`src/rtl/vga_pkg.sv`:
```
// vga_pkg: shared timing types, stock video modes and helpers for the
// VGA timing generator.
//   vga_timing_t : one axis of a timing set (active / front porch / sync / back porch)
//   vga_mode_t   : a full mode, horizontal + vertical axes plus sync polarities
//   VGA_640x480  : 25.175 MHz industry mode, negative syncs
//   VGA_800x600  : 40 MHz mode, positive syncs
//   vga_total()  : total length of one axis in pixels or lines
package vga_pkg;

    typedef struct packed {
        logic [15:0] active;
        logic [15:0] fp;
        logic [15:0] sync;
        logic [15:0] bp;
    } vga_timing_t;

    typedef struct packed {
        vga_timing_t h;
        vga_timing_t v;
        logic        hsync_pol;
        logic        vsync_pol;
    } vga_mode_t;

    localparam vga_mode_t VGA_640x480 = '{
        h:         '{active: 16'd640, fp: 16'd16, sync: 16'd96,  bp: 16'd48},
        v:         '{active: 16'd480, fp: 16'd10, sync: 16'd2,   bp: 16'd33},
        hsync_pol: 1'b0,
        vsync_pol: 1'b0
    };

    localparam vga_mode_t VGA_800x600 = '{
        h:         '{active: 16'd800, fp: 16'd40, sync: 16'd128, bp: 16'd88},
        v:         '{active: 16'd600, fp: 16'd1,  sync: 16'd4,   bp: 16'd23},
        hsync_pol: 1'b1,
        vsync_pol: 1'b1
    };

    function automatic int unsigned vga_total(vga_timing_t t);
        return 32'(t.active) + 32'(t.fp) + 32'(t.sync) + 32'(t.bp);
    endfunction

endpackage

```
`src/rtl/vga_timing_gen_if.sv`:
```
// vga_timing_gen_if: bundle between the timing generator and the renderer.
//   master (timing generator): drives x, y, active, sync, colour outputs,
//                              pix_en and the line/frame strobes; reads the
//                              colour returned by the renderer.
//   slave  (renderer/monitor): reads the coordinates and outputs, drives
//                              red/green/blue for the current (x,y).
// There is no valid/ready handshake here: the renderer must present the colour
// for the current (x,y) combinationally; it is sampled on every pix_en cycle.
interface vga_timing_gen_if #(
    parameter int XW      = 10,
    parameter int YW      = 10,
    parameter int COLOR_W = 4
);
    logic [XW-1:0]      x;
    logic [YW-1:0]      y;
    logic               active;
    logic [COLOR_W-1:0] red;
    logic [COLOR_W-1:0] green;
    logic [COLOR_W-1:0] blue;
    logic               hsync;
    logic               vsync;
    logic [COLOR_W-1:0] vga_red;
    logic [COLOR_W-1:0] vga_green;
    logic [COLOR_W-1:0] vga_blue;
    logic               pix_en;
    logic               line_start;
    logic               frame_start;

    modport master (
        output x, y, active, hsync, vsync,
        output vga_red, vga_green, vga_blue,
        output pix_en, line_start, frame_start,
        input  red, green, blue
    );

    modport slave (
        input  x, y, active, hsync, vsync,
        input  vga_red, vga_green, vga_blue,
        input  pix_en, line_start, frame_start,
        output red, green, blue
    );
endinterface

```
`src/rtl/vga_axis_counter.sv`:
```
// vga_axis_counter: one axis (horizontal or vertical) of the raster.
//   clk, reset : system clock, synchronous active-high reset
//   adv        : advance the counter by one this cycle
//   cnt        : current position, 0..TOTAL-1
//   active     : cnt lies in the visible part of the axis
//   in_sync    : cnt lies in [SYNC_START, SYNC_START+SYNC_LEN)
//   wrap       : advancing from the last position this cycle (counter returns to 0)
module vga_axis_counter #(
    parameter int unsigned TOTAL      = 800,
    parameter int unsigned ACTIVE     = 640,
    parameter int unsigned SYNC_START = 656,
    parameter int unsigned SYNC_LEN   = 96,
    parameter int          W          = 10
) (
    input  logic         clk,
    input  logic         reset,
    input  logic         adv,
    output logic [W-1:0] cnt,
    output logic         active,
    output logic         in_sync,
    output logic         wrap
);

    logic [31:0] cnt32;
    logic        last;

    // Compare at 32 bits: SYNC_START+SYNC_LEN may equal TOTAL, which need not
    // fit in W bits when TOTAL is a power of two.
    assign cnt32   = 32'(cnt);
    assign last    = (cnt32 == TOTAL - 1);
    assign active  = (cnt32 < ACTIVE);
    assign in_sync = (cnt32 >= SYNC_START) && (cnt32 < SYNC_START + SYNC_LEN);
    assign wrap    = adv && last;

    always_ff @(posedge clk) begin
        if (reset) begin
            cnt <= '0;
        end else if (adv) begin
            if (last) cnt <= '0;
            else      cnt <= cnt + 1'b1;
        end
    end

endmodule

```
`src/rtl/vga_timing_gen.sv`:
```
// vga_timing_gen: parametrised VGA raster timing and pixel output stage.
//   clk, reset : single system clock, synchronous active-high reset
//   vga        : vga_timing_gen_if master port
//                x, y          raster counters (0..H_TOTAL-1, 0..V_TOTAL-1)
//                active        (x,y) visible, combinational from the counters
//                red/green/blue colour from the renderer for the current (x,y)
//                hsync, vsync  registered syncs with programmable polarity
//                vga_*         registered colour, forced to 0 outside the visible area
//                pix_en        one clk in CLK_DIV, the pixel-advance strobe
//                line_start    last clk of the last pixel of a line
//                frame_start   last clk of the last pixel of a frame
// Colour and sync for a coordinate are registered on the edge that ends its
// pix_en cycle, i.e. the same edge on which x advances.
module vga_timing_gen
    import vga_pkg::*;
#(
    parameter int unsigned H_ACTIVE  = 32'(VGA_640x480.h.active),
    parameter int unsigned H_FP      = 32'(VGA_640x480.h.fp),
    parameter int unsigned H_SYNC    = 32'(VGA_640x480.h.sync),
    parameter int unsigned H_BP      = 32'(VGA_640x480.h.bp),
    parameter int unsigned V_ACTIVE  = 32'(VGA_640x480.v.active),
    parameter int unsigned V_FP      = 32'(VGA_640x480.v.fp),
    parameter int unsigned V_SYNC    = 32'(VGA_640x480.v.sync),
    parameter int unsigned V_BP      = 32'(VGA_640x480.v.bp),
    parameter bit          HSYNC_POL = VGA_640x480.hsync_pol,
    parameter bit          VSYNC_POL = VGA_640x480.vsync_pol,
    parameter int unsigned CLK_DIV   = 1,
    parameter int          COLOR_W   = 4
) (
    input  logic              clk,
    input  logic              reset,
    vga_timing_gen_if.master  vga
);

    localparam vga_timing_t H_TIMING = '{active: 16'(H_ACTIVE), fp: 16'(H_FP),
                                         sync: 16'(H_SYNC), bp: 16'(H_BP)};
    localparam vga_timing_t V_TIMING = '{active: 16'(V_ACTIVE), fp: 16'(V_FP),
                                         sync: 16'(V_SYNC), bp: 16'(V_BP)};
    localparam int unsigned H_TOTAL  = vga_total(H_TIMING);
    localparam int unsigned V_TOTAL  = vga_total(V_TIMING);
    localparam int          XW       = $clog2(H_TOTAL);
    localparam int          YW       = $clog2(V_TOTAL);

    logic          pix_en;
    logic [XW-1:0] h_cnt;
    logic [YW-1:0] v_cnt;
    logic          h_active, v_active;
    logic          h_in_sync, v_in_sync;
    logic          h_wrap, v_wrap;
    logic          active;

    logic               hsync_q, vsync_q;
    logic [COLOR_W-1:0] red_q, green_q, blue_q;

    // Pixel-clock divider. With CLK_DIV=1 every clk is a pixel.
    if (CLK_DIV > 1) begin : g_div
        localparam int DW = $clog2(CLK_DIV);
        logic [DW-1:0] div;

        assign pix_en = (32'(div) == CLK_DIV - 1);

        always_ff @(posedge clk) begin
            if (reset)       div <= '0;
            else if (pix_en) div <= '0;
            else             div <= div + 1'b1;
        end
    end else begin : g_no_div
        assign pix_en = 1'b1;
    end

    vga_axis_counter #(
        .TOTAL      (H_TOTAL),
        .ACTIVE     (H_ACTIVE),
        .SYNC_START (H_ACTIVE + H_FP),
        .SYNC_LEN   (H_SYNC),
        .W          (XW)
    ) u_h_axis (
        .clk     (clk),
        .reset   (reset),
        .adv     (pix_en),
        .cnt     (h_cnt),
        .active  (h_active),
        .in_sync (h_in_sync),
        .wrap    (h_wrap)
    );

    // The vertical axis steps once per line, on the horizontal wrap, so its
    // wrap is exactly the end of the frame.
    vga_axis_counter #(
        .TOTAL      (V_TOTAL),
        .ACTIVE     (V_ACTIVE),
        .SYNC_START (V_ACTIVE + V_FP),
        .SYNC_LEN   (V_SYNC),
        .W          (YW)
    ) u_v_axis (
        .clk     (clk),
        .reset   (reset),
        .adv     (h_wrap),
        .cnt     (v_cnt),
        .active  (v_active),
        .in_sync (v_in_sync),
        .wrap    (v_wrap)
    );

    assign active = h_active && v_active;

    always_ff @(posedge clk) begin
        if (reset) begin
            hsync_q <= ~HSYNC_POL;
            vsync_q <= ~VSYNC_POL;
            red_q   <= '0;
            green_q <= '0;
            blue_q  <= '0;
        end else if (pix_en) begin
            hsync_q <= h_in_sync ? HSYNC_POL : ~HSYNC_POL;
            vsync_q <= v_in_sync ? VSYNC_POL : ~VSYNC_POL;
            red_q   <= active ? vga.red   : '0;
            green_q <= active ? vga.green : '0;
            blue_q  <= active ? vga.blue  : '0;
        end
    end

    assign vga.x           = h_cnt;
    assign vga.y           = v_cnt;
    assign vga.active      = active;
    assign vga.pix_en      = pix_en;
    // Strobes are combinational; reset masks them so a reset landing on the
    // last pixel cannot emit a stray line/frame start.
    assign vga.line_start  = h_wrap && !reset;
    assign vga.frame_start = v_wrap && !reset;
    assign vga.hsync       = hsync_q;
    assign vga.vsync       = vsync_q;
    assign vga.vga_red     = red_q;
    assign vga.vga_green   = green_q;
    assign vga.vga_blue    = blue_q;

endmodule
```
`src/flat_wrapper.sv`:
```
// flat-port wrapper written by rule: the top's interface ports become plain ports
module vga_timing_gen_flat import vga_pkg::*;
#(
    parameter int unsigned H_ACTIVE  = 32'(VGA_640x480.h.active),
    parameter int unsigned H_FP      = 32'(VGA_640x480.h.fp),
    parameter int unsigned H_SYNC    = 32'(VGA_640x480.h.sync),
    parameter int unsigned H_BP      = 32'(VGA_640x480.h.bp),
    parameter int unsigned V_ACTIVE  = 32'(VGA_640x480.v.active),
    parameter int unsigned V_FP      = 32'(VGA_640x480.v.fp),
    parameter int unsigned V_SYNC    = 32'(VGA_640x480.v.sync),
    parameter int unsigned V_BP      = 32'(VGA_640x480.v.bp),
    parameter bit          HSYNC_POL = VGA_640x480.hsync_pol,
    parameter bit          VSYNC_POL = VGA_640x480.vsync_pol,
    parameter int unsigned CLK_DIV   = 1,
    parameter int          COLOR_W   = 4
)
  (clk, reset, vga_x, vga_y, vga_active, vga_hsync, vga_vsync, vga_vga_red, vga_vga_green, vga_vga_blue, vga_pix_en, vga_line_start, vga_frame_start, vga_red, vga_green, vga_blue);
  vga_timing_gen_if #(.COLOR_W(COLOR_W)) vga_i ();
  input  logic clk;
  input  logic reset;
  output wire logic [$bits(vga_i.x)-1:0] vga_x;
  output wire logic [$bits(vga_i.y)-1:0] vga_y;
  output wire logic [$bits(vga_i.active)-1:0] vga_active;
  output wire logic [$bits(vga_i.hsync)-1:0] vga_hsync;
  output wire logic [$bits(vga_i.vsync)-1:0] vga_vsync;
  output wire logic [$bits(vga_i.vga_red)-1:0] vga_vga_red;
  output wire logic [$bits(vga_i.vga_green)-1:0] vga_vga_green;
  output wire logic [$bits(vga_i.vga_blue)-1:0] vga_vga_blue;
  output wire logic [$bits(vga_i.pix_en)-1:0] vga_pix_en;
  output wire logic [$bits(vga_i.line_start)-1:0] vga_line_start;
  output wire logic [$bits(vga_i.frame_start)-1:0] vga_frame_start;
  input wire logic [$bits(vga_i.red)-1:0] vga_red;
  input wire logic [$bits(vga_i.green)-1:0] vga_green;
  input wire logic [$bits(vga_i.blue)-1:0] vga_blue;
  assign vga_x = vga_i.x;
  assign vga_y = vga_i.y;
  assign vga_active = vga_i.active;
  assign vga_hsync = vga_i.hsync;
  assign vga_vsync = vga_i.vsync;
  assign vga_vga_red = vga_i.vga_red;
  assign vga_vga_green = vga_i.vga_green;
  assign vga_vga_blue = vga_i.vga_blue;
  assign vga_pix_en = vga_i.pix_en;
  assign vga_line_start = vga_i.line_start;
  assign vga_frame_start = vga_i.frame_start;
  assign vga_i.red = vga_red;
  assign vga_i.green = vga_green;
  assign vga_i.blue = vga_blue;
  vga_timing_gen #(.H_ACTIVE(H_ACTIVE), .H_FP(H_FP), .H_SYNC(H_SYNC), .H_BP(H_BP), .V_ACTIVE(V_ACTIVE), .V_FP(V_FP), .V_SYNC(V_SYNC), .V_BP(V_BP), .HSYNC_POL(HSYNC_POL), .VSYNC_POL(VSYNC_POL), .CLK_DIV(CLK_DIV), .COLOR_W(COLOR_W)) u_core (.clk(clk), .reset(reset), .vga(vga_i));
endmodule
```
`config.mk`:
```
export PLATFORM = asap7
export DESIGN_NAME = vga_timing_gen_flat
export DESIGN_NICKNAME = d
export VERILOG_FILES = /design/src/rtl/vga_pkg.sv /design/src/rtl/vga_timing_gen_if.sv /design/src/rtl/vga_axis_counter.sv /design/src/rtl/vga_timing_gen.sv /design/src/flat_wrapper.sv
export SDC_FILE = /design/constraint.sdc
export NUM_CORES = 1
export LEC_CHECK = 0
export ABC_AREA = 1
export BUFFER_PORTS_ARGS = -buffer_cell BUFx2_ASAP7_75t_R
export CAP_MARGIN = 20
export CORE_MARGIN = 1.5
export CORE_UTILIZATION = 59
export CORNER = BC
export CTS_BUF_LIST = BUFx8_ASAP7_75t_R
export DETAILED_ROUTE_END_ITERATION = 10
export PLACE_DENSITY_LB_ADDON = 0.2
export SYNTH_ARGS = -nofsm -noshare
export SYNTH_HDL_FRONTEND = slang
export SYNTH_SLANG_ARGS = --single-unit
```
`constraint.sdc`:
```
# times in ps, capacitances in fF
create_clock -name clk -period 310 [get_ports clk]
set_input_delay 15.5 -clock clk [delete_from_list [all_inputs] [get_ports clk]]
set_output_delay 15.5 -clock clk [all_outputs]
set_load 5 [all_outputs]
```
==> results of run 1 <==
## layout by cell type (no fill, tap or decap), drive strengths merged
master / count
OR4: 1
OA21: 1
INV: 63
OR3: 1
TIEHI: 1
AND2: 7
NAND2: 20
BUF: 68
OAI22: 1
OR2: 1
AOI211: 1
AO21: 2
OAI21: 6
OR5: 3
AOI21: 6
NAND3: 4
AND3: 10
NOR3: 15
XOR2: 1
NOR2: 21
DFFHQN: 34
## worst paths after layout
path	slack, ps	endpoint
setup / recovery	70	vga_frame_start
setup reg to reg	121	u_core.u_h_axis.cnt[8]$_SDFF_PP0_
hold reg to reg	39	u_core.u_v_axis.cnt[8]$_SDFFE_PP0P_
hold / removal	7	u_core.vga.vga_green[1]$_SDFF_PP0_
## metrics by stage
stage | hold slack [ps] | setup WS, ps
finish | 6.81 | 70.4
global route | 6.01 | 62.4
CTS | 7.14 | 71.1
detailed placement | 33.8 | 110
global placement | 33.8 | 113
floorplan | 21.0 | 118
## state kept, by name (all words and copies together) (netlist names)
name,count
u_core.u_v_axis.cnt,10
u_core.vga.vga_red,4
u_core.vga.vga_green,4
u_core.vga.vsync,1
u_core.u_h_axis.cnt,10
u_core.vga.vga_blue,4
u_core.vga.hsync,1
## critical path, stage by stage, from the launching register on
cell      delay, ps
DFFHQNx1         62
NOR2x2           20
NAND3x2          21
NOR2x2           25
NAND2x1          24
NOR2x1           12
BUFx2            21
## per-layer routing
metal  vias up  part of all wire (%)
M7           -                     0
M5           0                   8.4
M3          71                    46
M1         723                     -
M2         828                    39
M4          36                   6.3
M6           0                     0
## power breakdown
part           switching [mW]  internal [mW]
registers             0.00242          0.169
clock network          0.0609         0.0766
logic                  0.0204         0.0145
## synthesized netlist by cell type, drive strengths merged, types with 2 or more instances
| library cell | number |
|---|---|
| AND3 | 10 |
| AOI21 | 6 |
| NOR3 | 15 |
| INV | 60 |
| DFFHQN | 34 |
| NAND2 | 20 |
| BUF | 6 |
| OR5 | 3 |
| OAI21 | 6 |
| AND2 | 7 |
| NAND3 | 4 |
| AO21 | 2 |
| NOR2 | 21 |
## cells by family after synthesis
kind of cell | Yosys count | synth area share [%]
AO/OA/AOI/OAI | 17 | 8.07
buffers and inverters | 66 | 13.3
XOR/XNOR | 1 | 0.648
other | 1 | 0.177
flip-flops | 34 | 40.0
AND/OR/NAND/NOR | 83 | 37.8
## layout make-up
class	count	area [um^2]	share of cell area, %
inverters	60	2.68	8.61
flip-flops and latches	34	9.91	31.8
clock inverters	3	0.190	0.608
tie cells	1	0.0437	0.140
well taps	46	1.34	4.30
clock buffers	5	0.875	2.81
repair buffers	63	4.61	14.8
multi-input cells	101	11.5	37.0
## timing repair
action	in CTS	in global routing
endpoints found under the hold margin	12	0
hold buffers	12	0
setup buffers	0	0
==> results.toml, run 1 <==
[finish]
drive_above_1_share_pct = 34.8
postLayoutCoreUtil_pct = 78.1
post-route-cell-area_um2 = 31.2
fillCellCount = 203
instances_no_fill = 313
area.growth.synth_to_final_pct = 25.9
layout.nets = 280
antenna_cells = 0

[critical_path]
critical_path_arrival_ps = 224
critPathCaptureType = "primary output"
critical_path_class = "register to primary output"
reg2regPathDepth = 6
critPathLaunch = "u_core.u_h_axis.cnt[8]$_SDFF_PP0_"
critPathMaxFanout = 9
reg2reg_from = "u_core.u_h_axis.cnt[8]$_SDFF_PP0_"
start_kind = "register"
worst_ep_required_time_ps = 295

[routing]
firstDrtPassIters = 2
viasPerCell = 5.30
drc = 0
wl_um = 428
post_drt_wl_per_cell_um = 1.37
wl_m4_um = 27
drt_iter0_drc = 17
m2_length_um = 166
vias = 1658
m3_length_um = 197
drt.antenna.violating_nets = 0

[synth]
ys_ff_latch = 34
synth_cell_types = 27
syn_area_um2 = 24.8
avgSynthCellArea_um2 = 0.123
synth_nets = 216
synthTopCellsByArea = "DFFHQNx1 (40%), INVx1 (9.9%), NOR3x1 (9.7%), NAND2x1 (6.7%), NOR2x1 (5.7%)"
synthCells = 202
synth_top_cell_by_area = "DFFHQNx1"
async_flop_share_pct = 0
synth_warnings = 1
synth-seq-area-share_pct = 40.0
synth_flop_cell = "DFFHQNx1"
synth_top_area_share_pct = 40.0

[run]
cap_viol_max_count = 0

[cts]
cts_tree = "done"
cts_root_buf = "BUFx8"
cts_buffers = 5
post_cts_resized = 0
cts_max_level = 2
clkLatencyLatePin_ps = 36
cts_sinks = 34
path_clk_slew_ps = 12
cts_buffer_depth = 2

[sta]
fin_setup_tns_ps = 0
maxSlewHeadroom_pct = 73.6
tightest_slew_ps = 84.4
finalHoldViolCount = 0
fin_crit_sh_pct = 77.3
clock.fmax_ghz = 4.17
setup_viol = 0
slew_viol_final = 0
period_minus_slack_ps = 240
rsz0062_at_grt = "false"
finClkSkew_ps = 2.07

[global_route]
grt_pass1_vias = 1614
grt_pass1_wl_um = 690
grt.total_usage_pct = 6.19
grtUsagem4_pct = 2.71
grt_start_max_net_pins = 20
use_m2_pct = 12.0
m3_usage_pct = 11.9
busiest_layer = "M2"
grt-ovfl-total = 0

[pwr]
leakage_nw = 18.0
p_per_area_nw_per_um2 = 11000
finalPower_uw = 344
max-vdd-ir-drop_mv = 4.29

[die]
placementRows = 23
dieArea_um2 = 89.8
fp.coreArea_um2 = 39.9
die_x_um = 9.48
io_pins = 52
die_y_um = 9.48
initial_core_util_pct = 62.0

[placement]
postPlaceCellArea_um2 = 29.2
dp_hpwl_um = 328
port-buffer-count = 50
gp_congestion = 0.491
dp_cells = 293

[outcome]
status = "complete, no violations"

[hold_path]
whs_path_depth = 4
hold_path.class = "input pin to register"
min-delay-start = "vga_green[1]"
Note: power is estimated with default switching activity, not from simulation.
==> run 2: changes to the inputs <==
--- a/config.mk
+++ b/config.mk
@@ -9,7 +9,7 @@
 export BUFFER_PORTS_ARGS = -buffer_cell BUFx2_ASAP7_75t_R
 export CAP_MARGIN = 20
 export CORE_MARGIN = 1.5
-export CORE_UTILIZATION = 59
+export CORE_UTILIZATION = 49
 export CORNER = BC
 export CTS_BUF_LIST = BUFx8_ASAP7_75t_R
 export DETAILED_ROUTE_END_ITERATION = 10
==> constraint.sdc (replaced) <==
# times in ps, capacitances in fF
create_clock -name clk -period 210 [get_ports clk]
set_input_delay 10.5 -clock clk [delete_from_list [all_inputs] [get_ports clk]]
set_output_delay 10.5 -clock clk [all_outputs]
set_load 5 [all_outputs]
==> run 2 against run 1 <==
Clock skew shrank 0.68 ps. Total power grew 51%. Sequential share of layout area shrank 0.71 points. First-iteration DRC count grew 65%. Sequential cell count is the same. Via count grew 4.9%. Critical path depth shrank 1. Hold slack lost 5.0 ps. Sequential power grew 48%. Critical path type unchanged. Critical endpoint is now vga_active.
==> results.toml, run 2 (synthesis results as in run 1) <==
[outcome]
status = "complete, no violations"

[sta]
clock.fmax_ghz = 4.90
period_minus_slack_ps = 204
finalHoldViolCount = 0
tightest_slew_ps = 50.1
setup_viol = 0
holdWs_ps = 1.85
maxSlewHeadroom_pct = 84.3
finClkSkew_ps = 1.40
rsz0062_at_grt = "false"
slew_viol_final = 0
fin_setup_tns_ps = 0
fin_crit_sh_pct = 97.1

[routing]
post_drt_wl_per_cell_um = 1.42
drt.antenna.violating_nets = 0
vias = 1740
drt_iter0_drc = 28
wl_um = 461
firstDrtPassIters = 2
drc = 0
viasPerCell = 5.37

[finish]
drive_above_1_share_pct = 37.2
instances_no_fill = 324
postLayoutCoreUtil_pct = 67.0
area.growth.synth_to_final_pct = 29.2
fillCellCount = 281
reg_top3 = "u_core.u_h_axis.cnt (10), u_core.u_v_axis.cnt (10)"
final_cell_mix = "BUFx2 (63), INVx1 (56), DFFHQNx1 (32), NAND2x1 (19), NOR2x1 (16)"
antenna_cells = 0
post-route-cell-area_um2 = 32.0
final_common_cell = "BUFx2"
layout.nets = 287

[hold_path]
hold_path.class = "input pin to register"

[critical_path]
critical_path_arrival_ps = 193
worst_ep_required_time_ps = 200
start_kind = "register"
critPathCaptureType = "primary output"
critPathMaxFanout = 5
crit_slowest_cell = "DFFHQNx2"
critical_path_class = "register to primary output"
crit_chain = "NOR2x1 -> AND3x1 -> OR4x1 -> INVx1 -> BUFx2"
cpPeakStageDelay_ps = 50

[die]
initial_core_util_pct = 51.8
dieArea_um2 = 102
die_x_um = 10.1
fp.coreArea_um2 = 47.7
placementRows = 25
io_pins = 52
die_y_um = 10.1

[global_route]
grt.total_usage_pct = 5.86
grt_pass1_vias = 1714
grt_start_max_net_pins = 14
grt-ovfl-total = 0
grt_pass1_wl_um = 755

[cts]
cts_buffers = 5
cts_max_level = 2
path_clk_slew_ps = 12
clkLatencyLatePin_ps = 36
cts_tree = "done"
cts_buffer_depth = 2
cts_sinks = 34
cts_root_buf = "BUFx8"

[placement]
postPlaceCellArea_um2 = 29.8
dp_hpwl_um = 368
gp_congestion = 0.501
dp_cells = 302
port-buffer-count = 50

[pwr]
max-vdd-ir-drop_mv = 4.73
leakage_nw = 18.9
p_per_area_nw_per_um2 = 16300

[run]
cap_viol_max_count = 0
==> run 2: cell type report <==
class,count,area (um^2),area share [%]
sequential,34,9.94,31.1
inverter,60,2.68,8.39
clock inverter,3,0.248,0.775
tie,1,0.0437,0.137
timing repair buffer,70,5.21,16.3
tap,50,1.46,4.56
clock buffer,5,0.875,2.74
multi-input combinational,101,11.5,36.0
==> run 2: worst paths after layout <==
kind | from | endpoint | slack, ps | depth (start not counted)
max | u_core.u_v_axis.cnt[6]$_SDFFE_PP0P_ | vga_active | 6 | 5
min | vga_red[0] | u_core.vga.vga_red[0]$_SDFF_PP0_ | 2 | 4
max reg2reg | u_core.u_h_axis.cnt[2]$_SDFF_PP0_ | u_core.u_v_axis.cnt[3]$_SDFFE_PP0P_ | 26 | 7
min reg2reg | u_core.u_v_axis.cnt[8]$_SDFFE_PP0P_ | u_core.u_v_axis.cnt[8]$_SDFFE_PP0P_ | 39 | 1
==> run 2: repair_timing <==
item | 4_1_cts | 5_1_grt
endpoints found under the setup margin | 2 | 2
endpoints found under the hold margin | 13 | 0
resized for setup | 0 | 2
hold buffers | 13 | 0
setup buffers | 1 | 0
pin swaps | 1 | 0
==> run 2: where the power goes <==
part	leakage (nW)	switching (mW)	internal [mW]
Sequential	5.53	0.00360	0.249
Combinational	12.4	0.0303	0.0220
Clock	0.940	0.0987	0.116
==> run 2: through the flow <==
step | setup WS (ps) | power, mW
after floorplan | 22.6 | 0.293
after global placement | 24.5 | 0.307
after detailed placement | 22.4 | 0.307
after CTS | 2.96 | 0.522
after global routing | 0.146 | 0.531
final | 6.06 | 0.520
==> run 2: worst max-delay path, delay by kind of cell (launching register included) <==
kind	cells	cell delay, ps
and+or+nand+nor	3	73
DFF	1	50
buffers and inverters	2	31
==> run 2: routing by layer <==
metal	GRT usage [%]	share of wire (%)	vias to the layer above	routed length, um
M1	-	-	737	-
M5	2.67	7.6	0	35
M6	0	0	0	0
M2	11.9	38	884	175
M7	0	0	-	0
M3	11.2	45	83	208
M4	2.98	9.1	36	42
==> run 3: changes to the inputs <==
--- a/config.mk
+++ b/config.mk
@@ -9,11 +9,11 @@
 export BUFFER_PORTS_ARGS = -buffer_cell BUFx2_ASAP7_75t_R
 export CAP_MARGIN = 20
 export CORE_MARGIN = 1.5
-export CORE_UTILIZATION = 49
+export CORE_UTILIZATION = 55
 export CORNER = BC
 export CTS_BUF_LIST = BUFx8_ASAP7_75t_R
 export DETAILED_ROUTE_END_ITERATION = 10
-export PLACE_DENSITY_LB_ADDON = 0.2
+export PLACE_DENSITY = 0.89
 export SYNTH_ARGS = -nofsm -noshare
 export SYNTH_HDL_FRONTEND = slang
 export SYNTH_SLANG_ARGS = --single-unit
==> constraint.sdc (replaced) <==
# times in ps, capacitances in fF
create_clock -name clk -period 188 [get_ports clk]
set_input_delay 9.4 -clock clk [delete_from_list [all_inputs] [get_ports clk]]
set_output_delay 9.4 -clock clk [all_outputs]
set_load 5 [all_outputs]
==> run 3 against run 2 <==
Final area up 5.7%. Clock-buffer cell count up 1. Sequential share of layout area down 1.7 points. First-iteration DRC count down 64%. Routed wire length up 11%. Critical path depth up 1. Setup slack worse by 1.5 ps. Die area down 7.7%. Clock power up 17%. Final cell count up 4.9%. Sequential cell count unchanged. Sequential power up 11%.
==> results.toml, run 3 (synthesis results as in run 1) <==
[critical_path]
critPathCaptureType = "primary output"
reg2reg_from = "u_core.u_h_axis.cnt[2]$_SDFF_PP0_"
r2r_end = "u_core.u_h_axis.cnt[8]$_SDFF_PP0_"
critPathMaxFanout = 4
critical_path_class = "register to primary output"
critPathLaunch = "u_core.u_v_axis.cnt[6]$_SDFFE_PP0P_"
worst_ep_required_time_ps = 179
endpoint = "vga_frame_start"
start_kind = "register"
r2r_setup_slack_ps = 12
critical_path_arrival_ps = 174
reg2regPathDepth = 7

[finish]
layout.nets = 305
final_cell_mix = "BUFx2 (62), INVx1 (55), DFFHQNx1 (32), BUFx3 (25), NAND2x1 (18)"
drive_above_1_share_pct = 42.5
area.growth.synth_to_final_pct = 36.5
postLayoutCoreUtil_pct = 77.9
final_common_cell = "BUFx2"
antenna_cells = 0
reg_top3 = "u_core.u_h_axis.cnt (10), u_core.u_v_axis.cnt (10)"

[pwr]
leakage_nw = 21.8
max-vdd-ir-drop_mv = 6.11
p_per_area_nw_per_um2 = 17700

[sta]
setup_viol = 0
period_minus_slack_ps = 183
slew_viol_final = 0
fin_crit_sh_pct = 97.5
holdWs_ps = 1.96
finalHoldViolCount = 0
tightest_slew_ps = 57.0
finClkSkew_ps = 1.52
clock.fmax_ghz = 5.45
maxSlewHeadroom_pct = 82.2
fin_setup_tns_ps = 0

[routing]
drc = 0
vias = 1870
wl_um = 511
post_drt_wl_per_cell_um = 1.50
viasPerCell = 5.50
firstDrtPassIters = 2
drt_iter0_drc = 10
drt.antenna.violating_nets = 0

[die]
dieArea_um2 = 94.3
die_y_um = 9.71
die_x_um = 9.71
placementRows = 24
fp.coreArea_um2 = 43.4
io_pins = 52
initial_core_util_pct = 57.1

[placement]
port-buffer-count = 50
gp_congestion = 0.492
dp_hpwl_um = 351

[global_route]
grt.total_usage_pct = 6.76
grt_pass1_wl_um = 836
grt_pass1_vias = 1838
grt-ovfl-total = 0
grt_start_max_net_pins = 14

[cts]
cts_root_buf = "BUFx8"
path_clk_slew_ps = 12
cts_buffer_depth = 2
clkLatencyLatePin_ps = 36
cts_sinks = 34
cts_max_level = 2
cts_tree = "done"
cts_buffers = 5

[hold_path]
hold_path.class = "input pin to register"

[outcome]
status = "complete, no violations"

[run]
cap_viol_max_count = 0
-- run 3: how the worst min path moves through the flow --
stage                       startpoint                            endpoint  slack, ps  depth (start not counted)
after CTS                 vga_green[1]  u_core.vga.vga_green[1]$_SDFF_PP0_          1                          4
after floorplan            vga_blue[2]   u_core.vga.vga_blue[2]$_SDFF_PP0_         15                          2
after global routing        vga_red[2]    u_core.vga.vga_red[2]$_SDFF_PP0_          2                          4
after detailed placement  vga_green[1]  u_core.vga.vga_green[1]$_SDFF_PP0_         28                          3
final                       vga_red[2]    u_core.vga.vga_red[2]$_SDFF_PP0_          2                          4
after global placement      vga_red[2]    u_core.vga.vga_red[2]$_SDFF_PP0_         27                          3
-- run 3: layer usage --
| layer | track usage [%] | wire length (um) | share of wire, % |
|---|---|---|---|
| M6 | 0 | 0 | 0 |
| M2 | 13.1 | 180 | 35 |
| M3 | 13.7 | 254 | 50 |
| M7 | 0 | 0 | 0 |
| M5 | 3.38 | 34 | 6.7 |
| M4 | 2.68 | 40 | 7.8 |
-- run 3: repair_timing --
item,in CTS,in global routing
hold buffers,13,0
pin swaps,1,4
setup buffers,5,9
hold endpoints to repair,13,0
endpoints found under the setup margin,3,3
resized for setup,4,4
-- run 3: worst max-delay path, stage by stage (launching register included) --
cell and delay, ps:
DFFHQNx1 41, BUFx3 19, AND2x4 14, NAND2x1 8
OR5x1 29, NOR2x1 8, BUFx3 17
-- run 3: where the power goes --
part	switching (mW)	internal, mW	total (mW)
Combinational	0.0354	0.0275	0.0628
Sequential	0.00388	0.279	0.282
Clock	0.103	0.149	0.252
-- run 3: layout make-up --
cell class | instances | area (um^2)
multi-input cells | 101 | 11.7
flip-flops and latches | 34 | 9.94
fillers | 212 | 9.59
repair buffers | 88 | 6.85
inverters | 60 | 2.70
well taps | 48 | 1.40
clock buffers | 6 | 1.05
clock inverters | 2 | 0.146
tie cells | 1 | 0.0437
-- run 3: through the flow --
stage,total power [mW],instances,setup slack [ps],cell area (um^2)
floorplan,0.327,202,1.68,24.8
global placement,0.342,305,14.9,30.2
detailed placement,0.343,305,10.3,30.2
CTS,0.595,331,-2.94,32.9
global route,0.609,340,-1.28,33.8
finish,0.597,340,4.61,33.8
